## src/rtl/noc_pkg.sv

```systemverilog
// Shared definitions for the NoC injector: flit type codes, FSM states
// and the width helpers every file derives its port widths from.
package noc_pkg;

  typedef enum logic [1:0] {
    TAIL_FLIT = 2'b00,
    HEAD_FLIT = 2'b01,
    BODY_FLIT = 2'b10,
    HEADER    = 2'b11
  } flit_type_e;

  // A packet with payload carries one head and one tail around its bodies.
  localparam int unsigned HEAD_TAIL = 2;

  typedef enum logic [1:0] {
    IDLE,
    SEND_HEAD,
    SEND_DATA
  } state_e;

  // Clamped to 1 so a single-node or single-VC build keeps a legal width.
  function automatic int unsigned dest_node_width(input int unsigned nodes);
    return (nodes > 1) ? $clog2(nodes) : 1;
  endfunction

  function automatic int unsigned vc_width(input int unsigned vcs);
    return (vcs > 1) ? $clog2(vcs) : 1;
  endfunction

  function automatic int unsigned flit_total_width(input int unsigned vcs,
                                                   input int unsigned data_w);
    return 2 + vc_width(vcs) + data_w;
  endfunction

endpackage

```

## src/rtl/noc_packet_injector_if.sv

```systemverilog
// Request and flit/credit bundle between a packet source and the injector.
// master = request side, slave = injector side.
interface noc_packet_injector_if import noc_pkg::*; #(
  parameter int unsigned NUM_OF_NODES            = 8,
  parameter int unsigned FLIT_DATA_WIDTH         = 16,
  parameter int unsigned NUM_OF_VIRTUAL_CHANNELS = 2,
  parameter int unsigned MAX_PKT_LEN             = 7
);

  localparam int unsigned DEST_NODE_WIDTH  = dest_node_width(NUM_OF_NODES);
  localparam int unsigned VC_W             = vc_width(NUM_OF_VIRTUAL_CHANNELS);
  localparam int unsigned LEN_W            = $clog2(MAX_PKT_LEN + 1);
  localparam int unsigned FLIT_TOTAL_WIDTH =
    flit_total_width(NUM_OF_VIRTUAL_CHANNELS, FLIT_DATA_WIDTH);

  logic                               req_valid;
  logic                               req_ready;
  logic [DEST_NODE_WIDTH-1:0]         req_dest;
  logic [VC_W-1:0]                    req_vc;
  logic [LEN_W-1:0]                   req_len;
  logic [FLIT_DATA_WIDTH-1:0]         req_payload;
  logic [NUM_OF_VIRTUAL_CHANNELS-1:0] credit_in;
  logic [FLIT_TOTAL_WIDTH-1:0]        flit_out;
  logic                               flit_valid;
  logic                               pkt_sent;
  logic                               credit_error;

  modport master (
    output req_valid, req_dest, req_vc, req_len, req_payload, credit_in,
    input  req_ready, flit_out, flit_valid, pkt_sent, credit_error
  );

  modport slave (
    input  req_valid, req_dest, req_vc, req_len, req_payload, credit_in,
    output req_ready, flit_out, flit_valid, pkt_sent, credit_error
  );

endinterface

```

## src/rtl/noc_credit_counter.sv

```systemverilog
// Credit counter for one downstream VC buffer, counting free slots from
// VC_DEPTH down to 0; a return at full depth saturates and flags overflow.
module noc_credit_counter #(
  parameter int unsigned VC_DEPTH = 2
) (
  input  logic clk,
  input  logic reset,
  input  logic launch,
  input  logic credit_return,
  output logic has_credit,
  output logic overflow
);

  localparam int unsigned CW = $clog2(VC_DEPTH + 1);

  logic [CW-1:0] count_q, count_d;

  // A launch and a return in the same cycle cancel out.
  always_comb begin
    count_d  = count_q;
    overflow = 1'b0;
    if (launch && !credit_return) begin
      count_d = count_q - CW'(1);
    end else if (credit_return && !launch) begin
      if (count_q == CW'(VC_DEPTH)) begin
        overflow = 1'b1;
      end else begin
        count_d = count_q + CW'(1);
      end
    end
  end

  assign has_credit = (count_q != '0);

  always_ff @(posedge clk) begin
    if (reset) begin
      count_q <= CW'(VC_DEPTH);
    end else begin
      count_q <= count_d;
    end
  end

endmodule

```

## src/rtl/noc_packet_injector.sv

```systemverilog
// Network-interface source stage: serializes packet requests into
// head/body/tail (or single HEADER) flits under per-VC credit flow control.
module noc_packet_injector import noc_pkg::*; #(
  parameter int unsigned NUM_OF_NODES            = 8,
  parameter int unsigned FLIT_DATA_WIDTH         = 16,
  parameter int unsigned NODE_BUFFER_WIDTH       = 32,
  parameter int unsigned NUM_OF_VIRTUAL_CHANNELS = 2,
  parameter int unsigned NODE_ID                 = 0,
  parameter int unsigned MAX_PKT_LEN             = 7
) (
  input  logic                  clk,
  input  logic                  reset,
  noc_packet_injector_if.slave  bus
);

  localparam int unsigned DEST_W  = dest_node_width(NUM_OF_NODES);
  localparam int unsigned VC_W    = vc_width(NUM_OF_VIRTUAL_CHANNELS);
  localparam int unsigned LEN_W   = $clog2(MAX_PKT_LEN + 1);
  localparam int unsigned FLIT_W  = flit_total_width(NUM_OF_VIRTUAL_CHANNELS,
                                                     FLIT_DATA_WIDTH);
  localparam int unsigned VC_DEPTH = NODE_BUFFER_WIDTH / FLIT_DATA_WIDTH;
  localparam int unsigned PAD_W   = FLIT_DATA_WIDTH - 2 * DEST_W;
  localparam int unsigned NVC     = NUM_OF_VIRTUAL_CHANNELS;

  state_e                     state_q, state_d;
  logic [DEST_W-1:0]          dest_q, dest_d;
  logic [VC_W-1:0]            vc_q, vc_d;
  logic [LEN_W-1:0]           rem_q, rem_d;
  logic [FLIT_DATA_WIDTH-1:0] word_q, word_d;
  logic [FLIT_W-1:0]          flit_q, flit_d;
  logic                       flit_valid_q, flit_valid_d;
  logic                       pkt_sent_q, pkt_sent_d;
  logic                       credit_error_q;

  logic [NVC-1:0]             has_credit;
  logic [NVC-1:0]             launch_vec;
  logic [NVC-1:0]             overflow;
  logic [LEN_W-1:0]           req_len_c;
  logic                       can_send;
  logic [FLIT_DATA_WIDTH-1:0] head_data;
  flit_type_e                 ftype;
  logic [FLIT_DATA_WIDTH-1:0] fdata;

  // Oversized lengths only exist when MAX_PKT_LEN leaves spare codes.
  if (MAX_PKT_LEN == (1 << LEN_W) - 1) begin : g_no_clamp
    assign req_len_c = bus.req_len;
  end else begin : g_clamp
    assign req_len_c = (bus.req_len > LEN_W'(MAX_PKT_LEN)) ?
                       LEN_W'(MAX_PKT_LEN) : bus.req_len;
  end

  for (genvar v = 0; v < NVC; v++) begin : g_credit
    noc_credit_counter #(
      .VC_DEPTH (VC_DEPTH)
    ) u_credit (
      .clk           (clk),
      .reset         (reset),
      .launch        (launch_vec[v]),
      .credit_return (bus.credit_in[v]),
      .has_credit    (has_credit[v]),
      .overflow      (overflow[v])
    );
  end

  assign can_send  = has_credit[vc_q];
  assign head_data = {dest_q, DEST_W'(NODE_ID), {PAD_W{1'b0}}};

  always_comb begin
    state_d      = state_q;
    dest_d       = dest_q;
    vc_d         = vc_q;
    rem_d        = rem_q;
    word_d       = word_q;
    flit_valid_d = 1'b0;
    pkt_sent_d   = 1'b0;
    launch_vec   = '0;
    ftype        = TAIL_FLIT;
    fdata        = '0;
    flit_d       = '0;

    case (state_q)
      IDLE: begin
        if (bus.req_valid) begin
          dest_d  = bus.req_dest;
          vc_d    = bus.req_vc;
          rem_d   = req_len_c;
          word_d  = bus.req_payload;
          state_d = SEND_HEAD;
        end
      end

      SEND_HEAD: begin
        if (can_send) begin
          launch_vec[vc_q] = 1'b1;
          flit_valid_d     = 1'b1;
          fdata            = head_data;
          if (rem_q == '0) begin
            ftype      = HEADER;
            pkt_sent_d = 1'b1;
            state_d    = IDLE;
          end else begin
            ftype   = HEAD_FLIT;
            state_d = SEND_DATA;
          end
        end
      end

      SEND_DATA: begin
        if (can_send) begin
          launch_vec[vc_q] = 1'b1;
          flit_valid_d     = 1'b1;
          fdata            = word_q;
          if (rem_q == LEN_W'(1)) begin
            ftype      = TAIL_FLIT;
            pkt_sent_d = 1'b1;
            state_d    = IDLE;
          end else begin
            ftype  = BODY_FLIT;
            rem_d  = rem_q - LEN_W'(1);
            word_d = word_q + FLIT_DATA_WIDTH'(1);
          end
        end
      end

      default: state_d = IDLE;
    endcase

    if (flit_valid_d) begin
      flit_d = {ftype, vc_q, fdata};
    end
  end

  always_ff @(posedge clk) begin
    if (reset) begin
      state_q        <= IDLE;
      dest_q         <= '0;
      vc_q           <= '0;
      rem_q          <= '0;
      word_q         <= '0;
      flit_q         <= '0;
      flit_valid_q   <= 1'b0;
      pkt_sent_q     <= 1'b0;
      credit_error_q <= 1'b0;
    end else begin
      state_q        <= state_d;
      dest_q         <= dest_d;
      vc_q           <= vc_d;
      rem_q          <= rem_d;
      word_q         <= word_d;
      flit_q         <= flit_d;
      flit_valid_q   <= flit_valid_d;
      pkt_sent_q     <= pkt_sent_d;
      credit_error_q <= credit_error_q | (|overflow);
    end
  end

  assign bus.req_ready    = (state_q == IDLE);
  assign bus.flit_out     = flit_q;
  assign bus.flit_valid   = flit_valid_q;
  assign bus.pkt_sent     = pkt_sent_q;
  assign bus.credit_error = credit_error_q;

endmodule

```

## src/flat_wrapper.sv

```systemverilog
// flat-port wrapper written by rule: the top's interface ports become plain ports
module noc_packet_injector_flat import noc_pkg::*;
#(
  parameter int unsigned NUM_OF_NODES            = 8,
  parameter int unsigned FLIT_DATA_WIDTH         = 16,
  parameter int unsigned NODE_BUFFER_WIDTH       = 32,
  parameter int unsigned NUM_OF_VIRTUAL_CHANNELS = 2,
  parameter int unsigned NODE_ID                 = 0,
  parameter int unsigned MAX_PKT_LEN             = 7
)
  (clk, reset, bus_req_valid, bus_req_dest, bus_req_vc, bus_req_len, bus_req_payload, bus_credit_in, bus_req_ready, bus_flit_out, bus_flit_valid, bus_pkt_sent, bus_credit_error);
  noc_packet_injector_if #(.NUM_OF_NODES(NUM_OF_NODES), .FLIT_DATA_WIDTH(FLIT_DATA_WIDTH), .NUM_OF_VIRTUAL_CHANNELS(NUM_OF_VIRTUAL_CHANNELS), .MAX_PKT_LEN(MAX_PKT_LEN)) bus_i ();
  input  logic clk;
  input  logic reset;
  input wire logic [$bits(bus_i.req_valid)-1:0] bus_req_valid;
  input wire logic [$bits(bus_i.req_dest)-1:0] bus_req_dest;
  input wire logic [$bits(bus_i.req_vc)-1:0] bus_req_vc;
  input wire logic [$bits(bus_i.req_len)-1:0] bus_req_len;
  input wire logic [$bits(bus_i.req_payload)-1:0] bus_req_payload;
  input wire logic [$bits(bus_i.credit_in)-1:0] bus_credit_in;
  output wire logic [$bits(bus_i.req_ready)-1:0] bus_req_ready;
  output wire logic [$bits(bus_i.flit_out)-1:0] bus_flit_out;
  output wire logic [$bits(bus_i.flit_valid)-1:0] bus_flit_valid;
  output wire logic [$bits(bus_i.pkt_sent)-1:0] bus_pkt_sent;
  output wire logic [$bits(bus_i.credit_error)-1:0] bus_credit_error;
  assign bus_i.req_valid = bus_req_valid;
  assign bus_i.req_dest = bus_req_dest;
  assign bus_i.req_vc = bus_req_vc;
  assign bus_i.req_len = bus_req_len;
  assign bus_i.req_payload = bus_req_payload;
  assign bus_i.credit_in = bus_credit_in;
  assign bus_req_ready = bus_i.req_ready;
  assign bus_flit_out = bus_i.flit_out;
  assign bus_flit_valid = bus_i.flit_valid;
  assign bus_pkt_sent = bus_i.pkt_sent;
  assign bus_credit_error = bus_i.credit_error;
  noc_packet_injector #(.NUM_OF_NODES(NUM_OF_NODES), .FLIT_DATA_WIDTH(FLIT_DATA_WIDTH), .NODE_BUFFER_WIDTH(NODE_BUFFER_WIDTH), .NUM_OF_VIRTUAL_CHANNELS(NUM_OF_VIRTUAL_CHANNELS), .NODE_ID(NODE_ID), .MAX_PKT_LEN(MAX_PKT_LEN)) u_core (.clk(clk), .reset(reset), .bus(bus_i));
endmodule
```

## config.mk

```make
export PLATFORM = asap7
export DESIGN_NAME = noc_packet_injector_flat
export DESIGN_NICKNAME = d
export VERILOG_FILES = /design/src/rtl/noc_pkg.sv /design/src/rtl/noc_packet_injector_if.sv /design/src/rtl/noc_credit_counter.sv /design/src/rtl/noc_packet_injector.sv /design/src/flat_wrapper.sv
export SDC_FILE = /design/constraint.sdc
export NUM_CORES = 1
export LEC_CHECK = 0
export BUFFER_PORTS_ARGS = -buffer_cell BUFx2_ASAP7_75t_R
export CAP_MARGIN = 25
export CORE_MARGIN = 1
export CORE_UTILIZATION = 40
export CORNER = BC
export CTS_BUF_LIST = BUFx16f_ASAP7_75t_R
export DETAILED_ROUTE_END_ITERATION = 7
export PLACE_DENSITY = 0.6
export SLEW_MARGIN = 20
export SYNTH_ARGS = -nofsm -noshare
export SYNTH_HDL_FRONTEND = slang
export SYNTH_HIERARCHICAL = 1
export SYNTH_MINIMUM_KEEP_SIZE = 0
export SYNTH_SLANG_ARGS = --single-unit
```

## constraint.sdc

```tcl
# times in ps, capacitances in fF
create_clock -name clk -period 633 [get_ports clk]
set_input_delay 126.6 -clock clk [delete_from_list [all_inputs] [get_ports clk]]
set_output_delay 126.6 -clock clk [all_outputs]
set_load 5 [all_outputs]
```

==> results of run 1 <==
==> state kept, by name, indices dropped and copies added, names as in the netlist <==
register	flops
u_core/bus.flit_out	19
u_core/rem_q	3
u_core/g_credit.u_credit/count_q	4
u_core/bus.flit_valid	1
u_core/bus.pkt_sent	1
u_core/state_q	2
u_core/dest_q	3
u_core/word_q	16
u_core/vc_q	1
u_core/bus.credit_error	1
==> power by group <==
group	total [mW]	switching (mW)	internal, mW
clock	0.135	0.0477	0.0870
combinational	0.0691	0.0353	0.0338
sequential	0.150	0.0129	0.137
total	0.353	0.0960	0.257
==> layer usage <==
metal | part of all wire [%] | vias up | GRT usage [%]
M1 | - | 1121 | -
M2 | 42 | 1393 | 14.4
M3 | 47 | 113 | 12.2
M4 | 6.8 | 33 | 1.81
M5 | 4.5 | 0 | 2.00
M6 | 0 | 0 | 0
M7 | 0 | - | 0
==> cell usage after synthesis, drive strengths merged <==
cell type and number:
AO221 5, INV 46, AND3 15, OR4 8
AOI221 2, AND4 4, OR3 13, DFFHQN 51
AO22 1, OR5 2, OR2 4, BUF 19
AOI21 8, AO32 8, NOR2 25, OA21 11
NAND2 14, XOR2 4, AO21 28, OA211 10
AND2 16, AO31 1, AOI211 3, OAI22 4
XNOR2 1, OAI21 4
==> area by class of cell <==
class,instances,area (µm²)
clock buffers,6,1.92
clock inverters,2,0.102
fillers,506,47.6
inverters,46,2.10
multi-input cells,191,19.6
flip-flops and latches,51,14.9
well taps,70,2.04
repair buffers,50,3.65
==> worst reg2reg max path, delay by kind of cell (launching register included) <==
family | cells | stage delay (ps)
compound gates | 3 | 175
simple gates | 1 | 49
flops | 1 | 48
buf+inv | 1 | 23
==> final timing paths <==
path | from | to | slack [ps] | cells past startpoint
setup reg to reg | u_core/state_q[1] | u_core/word_q[9] | 324 | 5
setup / recovery | u_core/state_q[1] | u_core/word_q[9] | 324 | 5
hold / removal | u_core/word_q[6] | u_core/bus.flit_out[6] | 42 | 1
hold reg to reg | u_core/word_q[6] | u_core/bus.flit_out[6] | 42 | 1
==> per-stage QoR <==
step / hold slack, ps / setup WS [ps] / power [mW]
after CTS: 43.0 / 327 / 0.355
after global routing: 43.2 / 313 / 0.362
after detailed placement: 43.5 / 307 / 0.222
after floorplan: 41.0 / 389 / 0.212
after global placement: 43.1 / 308 / 0.222
final: 41.7 / 324 / 0.353
==> kinds of logic (layout without fill, tap and decap cells) <==
family / count (synthesis) / count (layout) / share of synthesized area, %
compound gates: 85 / 85 / 25.4
xor+xnor: 5 / 5 / 2.14
buf+inv: 65 / 104 / 9.56
flops: 51 / 51 / 39.0
simple gates: 101 / 101 / 23.9
==> results.py, run 1 <==
metrics = {
    "timing": {
        "rsz0062_at_grt": "false",
        "fmax_ghz": 3.24,
        "hold_violations": 0,
        "tns_ps": 0,
        "setup_viol": 0,
        "period_share_pct": 48.8,
        "min_period_ps": 309,
        "slew_headroom_pct": 36.3,
        "tightest_slew_ps": 204,
        "slew_viol_final": 0,
        "fin_skew_ps": 2.58,
    },
    "clock_network": {
        "cts-resized-gates": 0,
        "clk_path_buf_depth": 2,
        "cts-root-buf": "BUFx16f",
        "holdBufCountCts": 0,
        "clock_latency_ps": 32,
        "tritoncts": "built",
        "h-tree-depth": 2,
        "clock_sinks": 51,
        "cts.clk_slew.worst_paths_ps": 11,
        "cts_buffers": 5,
        "cts_setup_buffers": 0,
    },
    "critical_path": {
        "cp-end-kind": "flop",
        "arrival_ps": 328,
        "worstPathCellList": "INVx1 > AND2x2 > AOI221x1 > OA211x2 > AOI211x1",
        "cp_top_family": "compound AO/OA/AOI/OAI gates",
        "cp.required_ps": 652,
        "slowest_stage": "AOI221x1",
        "cp-start-kind": "flop",
        "cp_max_fo": 26,
        "cp_num_buf_inv": 1,
        "critical_path_class": "reg2reg",
        "cpPeakStageDelay_ps": 91,
    },
    "finish": {
        "instances_no_fill": 416,
        "syn2layout_area_growth_pct": 16.2,
        "nets": 373,
        "final_cell_mix": "DFFHQNx1, BUFx2, INVx1",
        "layout_commonest_cell": "DFFHQNx1",
        "antenna_cells": 0,
        "fin_area_um2": 44.3,
        "final_core_util_pct": 48.2,
        "drive_above_1_share_pct": 31.5,
    },
    "detailed_routing": {
        "drtIter0Drc": 61,
        "route.m3.wl_um": 324,
        "via_per_inst": 6.39,
        "vias": 2660,
        "wire_per_inst_um": 1.67,
        "wl_m4_um": 47,
        "drc": 0,
        "ant_nets": 0,
        "drt-total-wl_um": 694,
        "wl_m2_um": 291,
        "drt_first_pass_iters": 4,
    },
    "synthesis": {
        "synth_area_leaders": "DFFHQNx1, AO21x1, NOR2x1",
        "yosysUniqueCellTypes": 31,
        "synth-seq-cells": 51,
        "yosysTopAreaCell": "DFFHQNx1",
        "syn_inst": 307,
        "synth_warnings": 35,
        "synth_fp_nets": 335,
        "syn_area_per_cell_um2": 0.124,
        "netlist_area_um2": 38.1,
        "synth_top_area_share_pct": 39.0,
        "ys_seq_area_share_pct": 39.0,
    },
    "floorplan": {
        "dieArea_um2": 138,
        "core_um2": 91.9,
        "io_pins": 51,
        "core.rowCount": 35,
        "die_h_um": 11.8,
        "start_util_pct": 41.5,
        "die_w_um": 11.8,
    },
    "placement": {
        "io_buffers": 50,
        "placed_area_um2": 42.3,
        "place.gp.congestion": 0.517,
        "dp_hpwl_um": 489,
        "post-place-cells": 408,
    },
    "min_path": {
        "hold_path.class": "reg2reg",
    },
    "grt": {
        "grt_overflow": 0,
        "grt_use_total_pct": 6.23,
        "grt_first_pass_wirelength_um": 1120,
        "grt_max_degree": 34,
        "grt_pass1_vias": 2513,
    },
    "run_status": {
        "outcome": "completed",
    },
    "job": {
        "maxCapViolCount": 0,
    },
    "power": {
        "power_density_nw_per_um2": 7980,
        "irDropWorstVdd_v": 0.00213,
        "p_leak_nw": 25.9,
    },
}
Note: power is estimated with default switching activity, not from simulation.
==> inputs of run 2 (changes only) <==
Clock period 633 ps to 285 ps, I/O delays scaled along.
==> results.py, run 2 (synthesis results as in run 1) <==
metrics = {
    "run_status": {
        "outcome": "completed",
    },
    "critical_path": {
        "cp_num_buf_inv": 2,
        "cp-end-kind": "flop",
        "cp-start-kind": "flop",
        "slowest_stage": "DFFHQNx1",
        "r2r-start": "u_core/state_q[1]",
        "cp_top_family": "compound AO/OA/AOI/OAI gates",
        "arrival_ps": 242,
        "r2r_slack_ps": 62,
        "worstPathCellList": "INVx1 > AND2x2 > AOI221x1 > BUFx3 > OA211x2 > AOI211x1",
        "rr_worst_depth": 6,
        "cp.required_ps": 304,
        "cp.depth": 6,
        "cp_max_fo": 14,
        "critical_path_class": "reg2reg",
        "r2r_end": "u_core/word_q[9]",
        "cpPeakStageDelay_ps": 48,
    },
    "floorplan": {
        "dieArea_um2": 138,
        "io_pins": 51,
        "core_um2": 91.9,
        "die_h_um": 11.8,
        "core.rowCount": 35,
        "die_w_um": 11.8,
        "start_util_pct": 41.5,
    },
    "timing": {
        "tightest_slew_ps": 110,
        "tns_ps": 0,
        "setup_viol": 0,
        "hold_violations": 0,
        "fin_skew_ps": 3.26,
        "slew_viol_final": 0,
        "rsz0062_at_grt": "false",
        "fmax_ghz": 4.48,
        "min_period_ps": 223,
        "slew_headroom_pct": 65.6,
        "period_share_pct": 78.3,
    },
    "power": {
        "p_leak_nw": 26.7,
        "power_density_nw_per_um2": 17600,
        "irDropWorstVdd_v": 0.00455,
    },
    "min_path": {
        "hold_end": "u_core/bus.flit_out[6]",
        "hp-start": "u_core/word_q[6]",
        "hold_path.class": "reg2reg",
        "min_path_cells": 1,
    },
    "grt": {
        "grt_max_degree": 21,
        "grt_first_pass_wirelength_um": 1130,
        "use_m2_pct": 14.0,
        "top_usage_layer": "M2",
        "grtUsagem3_pct": 12.1,
        "grt_overflow": 0,
        "grt_pass1_vias": 2562,
        "grt_use_total_pct": 6.25,
        "grt_use_m4_pct": 2.19,
    },
    "detailed_routing": {
        "via_per_inst": 6.43,
        "drtIter0Drc": 101,
        "drc": 0,
        "drt_first_pass_iters": 3,
        "vias": 2718,
        "drt-total-wl_um": 691,
        "wire_per_inst_um": 1.63,
        "ant_nets": 0,
    },
    "finish": {
        "final_cell_mix": "DFFHQNx1, BUFx2, INVx1",
        "layout_commonest_cell": "DFFHQNx1",
        "final_core_util_pct": 49.0,
        "antenna_cells": 0,
        "syn2layout_area_growth_pct": 18.1,
        "instances_no_fill": 423,
        "nets": 380,
        "largest_reg_flops": 19,
        "drive_above_1_share_pct": 33.1,
    },
    "placement": {
        "place.gp.congestion": 0.515,
        "io_buffers": 50,
        "dp_hpwl_um": 515,
        "post-place-cells": 415,
    },
    "job": {
        "maxCapViolCount": 0,
    },
    "clock_network": {
        "cts.clk_slew.worst_paths_ps": 11,
        "clock_latency_ps": 33,
        "h-tree-depth": 2,
        "tritoncts": "built",
        "clock_sinks": 51,
        "clk_path_buf_depth": 2,
        "holdBufCountCts": 0,
        "cts-root-buf": "BUFx16f",
        "cts-resized-gates": 0,
        "cts_buffers": 5,
        "cts_setup_buffers": 0,
    },
}
run 2: where the power goes:
part	switching (mW)	internal (mW)
clock network	0.110	0.195
logic	0.0791	0.0770
registers	0.0286	0.303
total	0.218	0.575
run 2: through the flow:
stage                     cell area (µm²)  hold slack (ps)  power, mW  worst slack, ps
final                                45.0             42.7      0.793             61.9
after global routing                 45.0             42.6      0.812             53.8
after CTS                            45.0             43.8      0.797             64.7
after detailed placement             42.9             43.8      0.496             63.6
after global placement               42.9             43.5      0.495             67.5
after floorplan                      38.1             41.0      0.471             61.5
run 2: final cells by class:
cell class	count	area, µm²
clock buffers	6	1.92
flip-flops and latches	51	14.9
fillers	488	46.9
repair buffers	57	4.32
multi-input cells	191	19.6
clock inverters	2	0.146
inverters	46	2.10
well taps	70	2.04
run 2: how the worst max path moves through the flow:
| stage | start | end | slack, ps |
|---|---|---|---|
| after CTS | u_core/state_q[1] | u_core/word_q[9] | 65 |
| after detailed placement | u_core/g_credit[0].u_credit/count_q[0] | u_core/word_q[15] | 64 |
| final | u_core/state_q[1] | u_core/word_q[9] | 62 |
| after floorplan | u_core/state_q[1] | u_core/bus.credit_error | 61 |
| after global routing | u_core/state_q[1] | u_core/word_q[9] | 54 |
| after global placement | u_core/state_q[1] | u_core/word_q[15] | 68 |
run 2: layer usage:
metal  vias to the layer above  routed length, µm
M7                           -                  0
M3                         125                327
M1                        1136                  -
M6                           0                  0
M2                        1425                269
M4                          32                 62
M5                           0                 32
run 2: worst reg2reg max path, stage by stage (launching register included):
cell and delay, ps:
DFFHQNx1 48, INVx1 23, AND2x2 25, AOI221x1 34
BUFx3 34, OA211x2 34, AOI211x1 11
==> inputs of run 3 (changes only) <==
Clock period 285 ps to 212 ps, I/O delays scaled along.
==> results.py, run 3 (synthesis results as in run 1) <==
metrics = {
    "run_status": {
        "outcome": "completed",
    },
    "critical_path": {
        "cp_num_buf_inv": 0,
        "cp-start-kind": "flop",
        "cp_max_fo": 7,
        "r2r_slack_ps": 16,
        "cpPeakStageDelay_ps": 50,
        "r2r-start": "u_core/word_q[4]",
        "cp-end-kind": "flop",
        "crit_path_frequent_cell": "OR4x1",
        "cp_top_family": "simple AND/OR/NAND/NOR gates",
        "cp.required_ps": 231,
        "rr_worst_depth": 5,
        "arrival_ps": 215,
        "critical_path_class": "reg2reg",
        "worstPathCellList": "OR5x1 > OR4x1 > OR4x1 > AO21x1 > AOI21x1",
        "r2r_end": "u_core/word_q[14]",
        "slowest_stage": "OR5x1",
    },
    "floorplan": {
        "io_pins": 51,
        "dieArea_um2": 138,
        "core.rowCount": 35,
        "die_w_um": 11.8,
        "core_um2": 91.9,
        "start_util_pct": 41.5,
        "die_h_um": 11.8,
    },
    "finish": {
        "antenna_cells": 0,
        "multi_input_area_um2": 19.6,
        "drive_above_1_share_pct": 36.9,
        "fillers": 505,
        "largest_reg_flops": 19,
        "final_core_util_pct": 50.7,
        "instances_no_fill": 441,
        "seq_area_um2": 14.9,
        "fin_area_um2": 46.6,
        "syn2layout_area_growth_pct": 22.3,
        "nets": 398,
        "final_cell_mix": "BUFx2, DFFHQNx1, INVx1",
    },
    "power": {
        "irDropWorstVdd_v": 0.00710,
        "p_leak_nw": 28.7,
        "power_density_nw_per_um2": 23300,
        "power_mw": 1.09,
    },
    "placement": {
        "placed_area_um2": 44.5,
        "post-place-cells": 433,
        "place.gp.congestion": 0.531,
        "io_buffers": 50,
        "dp_hpwl_um": 536,
    },
    "job": {
        "maxCapViolCount": 0,
    },
    "timing": {
        "period_share_pct": 92.3,
        "tightest_slew_ps": 61.8,
        "tns_ps": 0,
        "rsz0062_at_grt": "false",
        "hold_violations": 0,
        "min_period_ps": 196,
        "fmax_ghz": 5.11,
        "setup_viol": 0,
        "slew_headroom_pct": 80.7,
        "slew_viol_final": 0,
        "fin_skew_ps": 2.45,
    },
    "grt": {
        "top_usage_layer": "M2",
        "use_m2_pct": 15.0,
        "grt_pass1_vias": 2700,
        "grtUsagem3_pct": 13.0,
        "grt_use_total_pct": 6.57,
        "grt_first_pass_wirelength_um": 1190,
        "grt_overflow": 0,
        "grt_max_degree": 23,
        "grt_use_m4_pct": 2.13,
    },
    "min_path": {
        "hold_path.class": "in2reg",
        "hold_end": "u_core/dest_q[1]",
        "min_path_cells": 2,
        "hp-start": "bus_req_dest[1]",
    },
    "detailed_routing": {
        "wire_per_inst_um": 1.67,
        "via_per_inst": 6.39,
        "drc": 0,
        "vias": 2816,
        "drt_first_pass_iters": 4,
        "ant_nets": 0,
        "drtIter0Drc": 71,
        "drt-total-wl_um": 735,
    },
    "clock_network": {
        "clock_sinks": 51,
        "cts-root-buf": "BUFx16f",
        "cts_buffers": 5,
        "tritoncts": "built",
        "clk_path_buf_depth": 2,
        "cts.clk_slew.worst_paths_ps": 11,
        "holdBufCountCts": 0,
        "h-tree-depth": 2,
        "clock_latency_ps": 32,
        "cts-resized-gates": 0,
        "cts_setup_buffers": 0,
    },
}
## run 3: cell types whose count changed in the layout (fill, tap and decap cells not counted), sizes merged
cell  before  now
BUF       63   81
## run 3: worst reg2reg max path, stage delays in order (launching register included)
cell and delay, ps:
DFFHQNx1 38, OR5x1 51, OR4x1 40, OR4x1 28
AO21x1 17, AOI21x1 9
## run 3: power breakdown
group	switching [mW]	leakage, nW	internal, mW
combinational	0.124	18.4	0.120
sequential	0.0258	8.28	0.408
clock	0.147	2.05	0.262
## run 3: layer usage
metal  routed length (µm)  vias to the layer above
M1                      -                     1171
M2                    302                     1486
M3                    353                      128
M4                     57                       31
M5                     21                        0
M6                      0                        0
M7                      0                        -
## run 3: how the worst max path moves through the flow
| stage | endpoint | from | cells past startpoint | slack (ps) |
|---|---|---|---|---|
| after detailed placement | u_core/bus.credit_error | u_core/state_q[0] | 7 | 15 |
| after global routing | u_core/word_q[9] | u_core/state_q[0] | 6 | 9 |
| after CTS | u_core/bus.credit_error | u_core/state_q[0] | 7 | 18 |
| after global placement | u_core/bus.credit_error | u_core/state_q[0] | 7 | 17 |
| after floorplan | u_core/bus.credit_error | u_core/state_q[1] | 8 | 3 |
| final | u_core/word_q[14] | u_core/word_q[4] | 5 | 16 |
## run 3: per-stage QoR
step	setup WS, ps	hold WS, ps
4_1_cts	18.2	28.7
5_1_grt	9.17	28.1
3_3_place_gp	17.2	43.2
6_report	16.2	29.5
3_5_place_dp	14.6	43.6
2_1_floorplan	3.28	37.7
## run 3: final cells by class
| type | count | share of cell area, % |
|---|---|---|
| clock buffers | 6 | 4.13 |
| repair buffers | 75 | 12.6 |
| multi-input cells | 191 | 42.1 |
| well taps | 70 | 4.38 |
| inverters | 46 | 4.54 |
| clock inverters | 2 | 0.313 |
| flip-flops and latches | 51 | 31.9 |
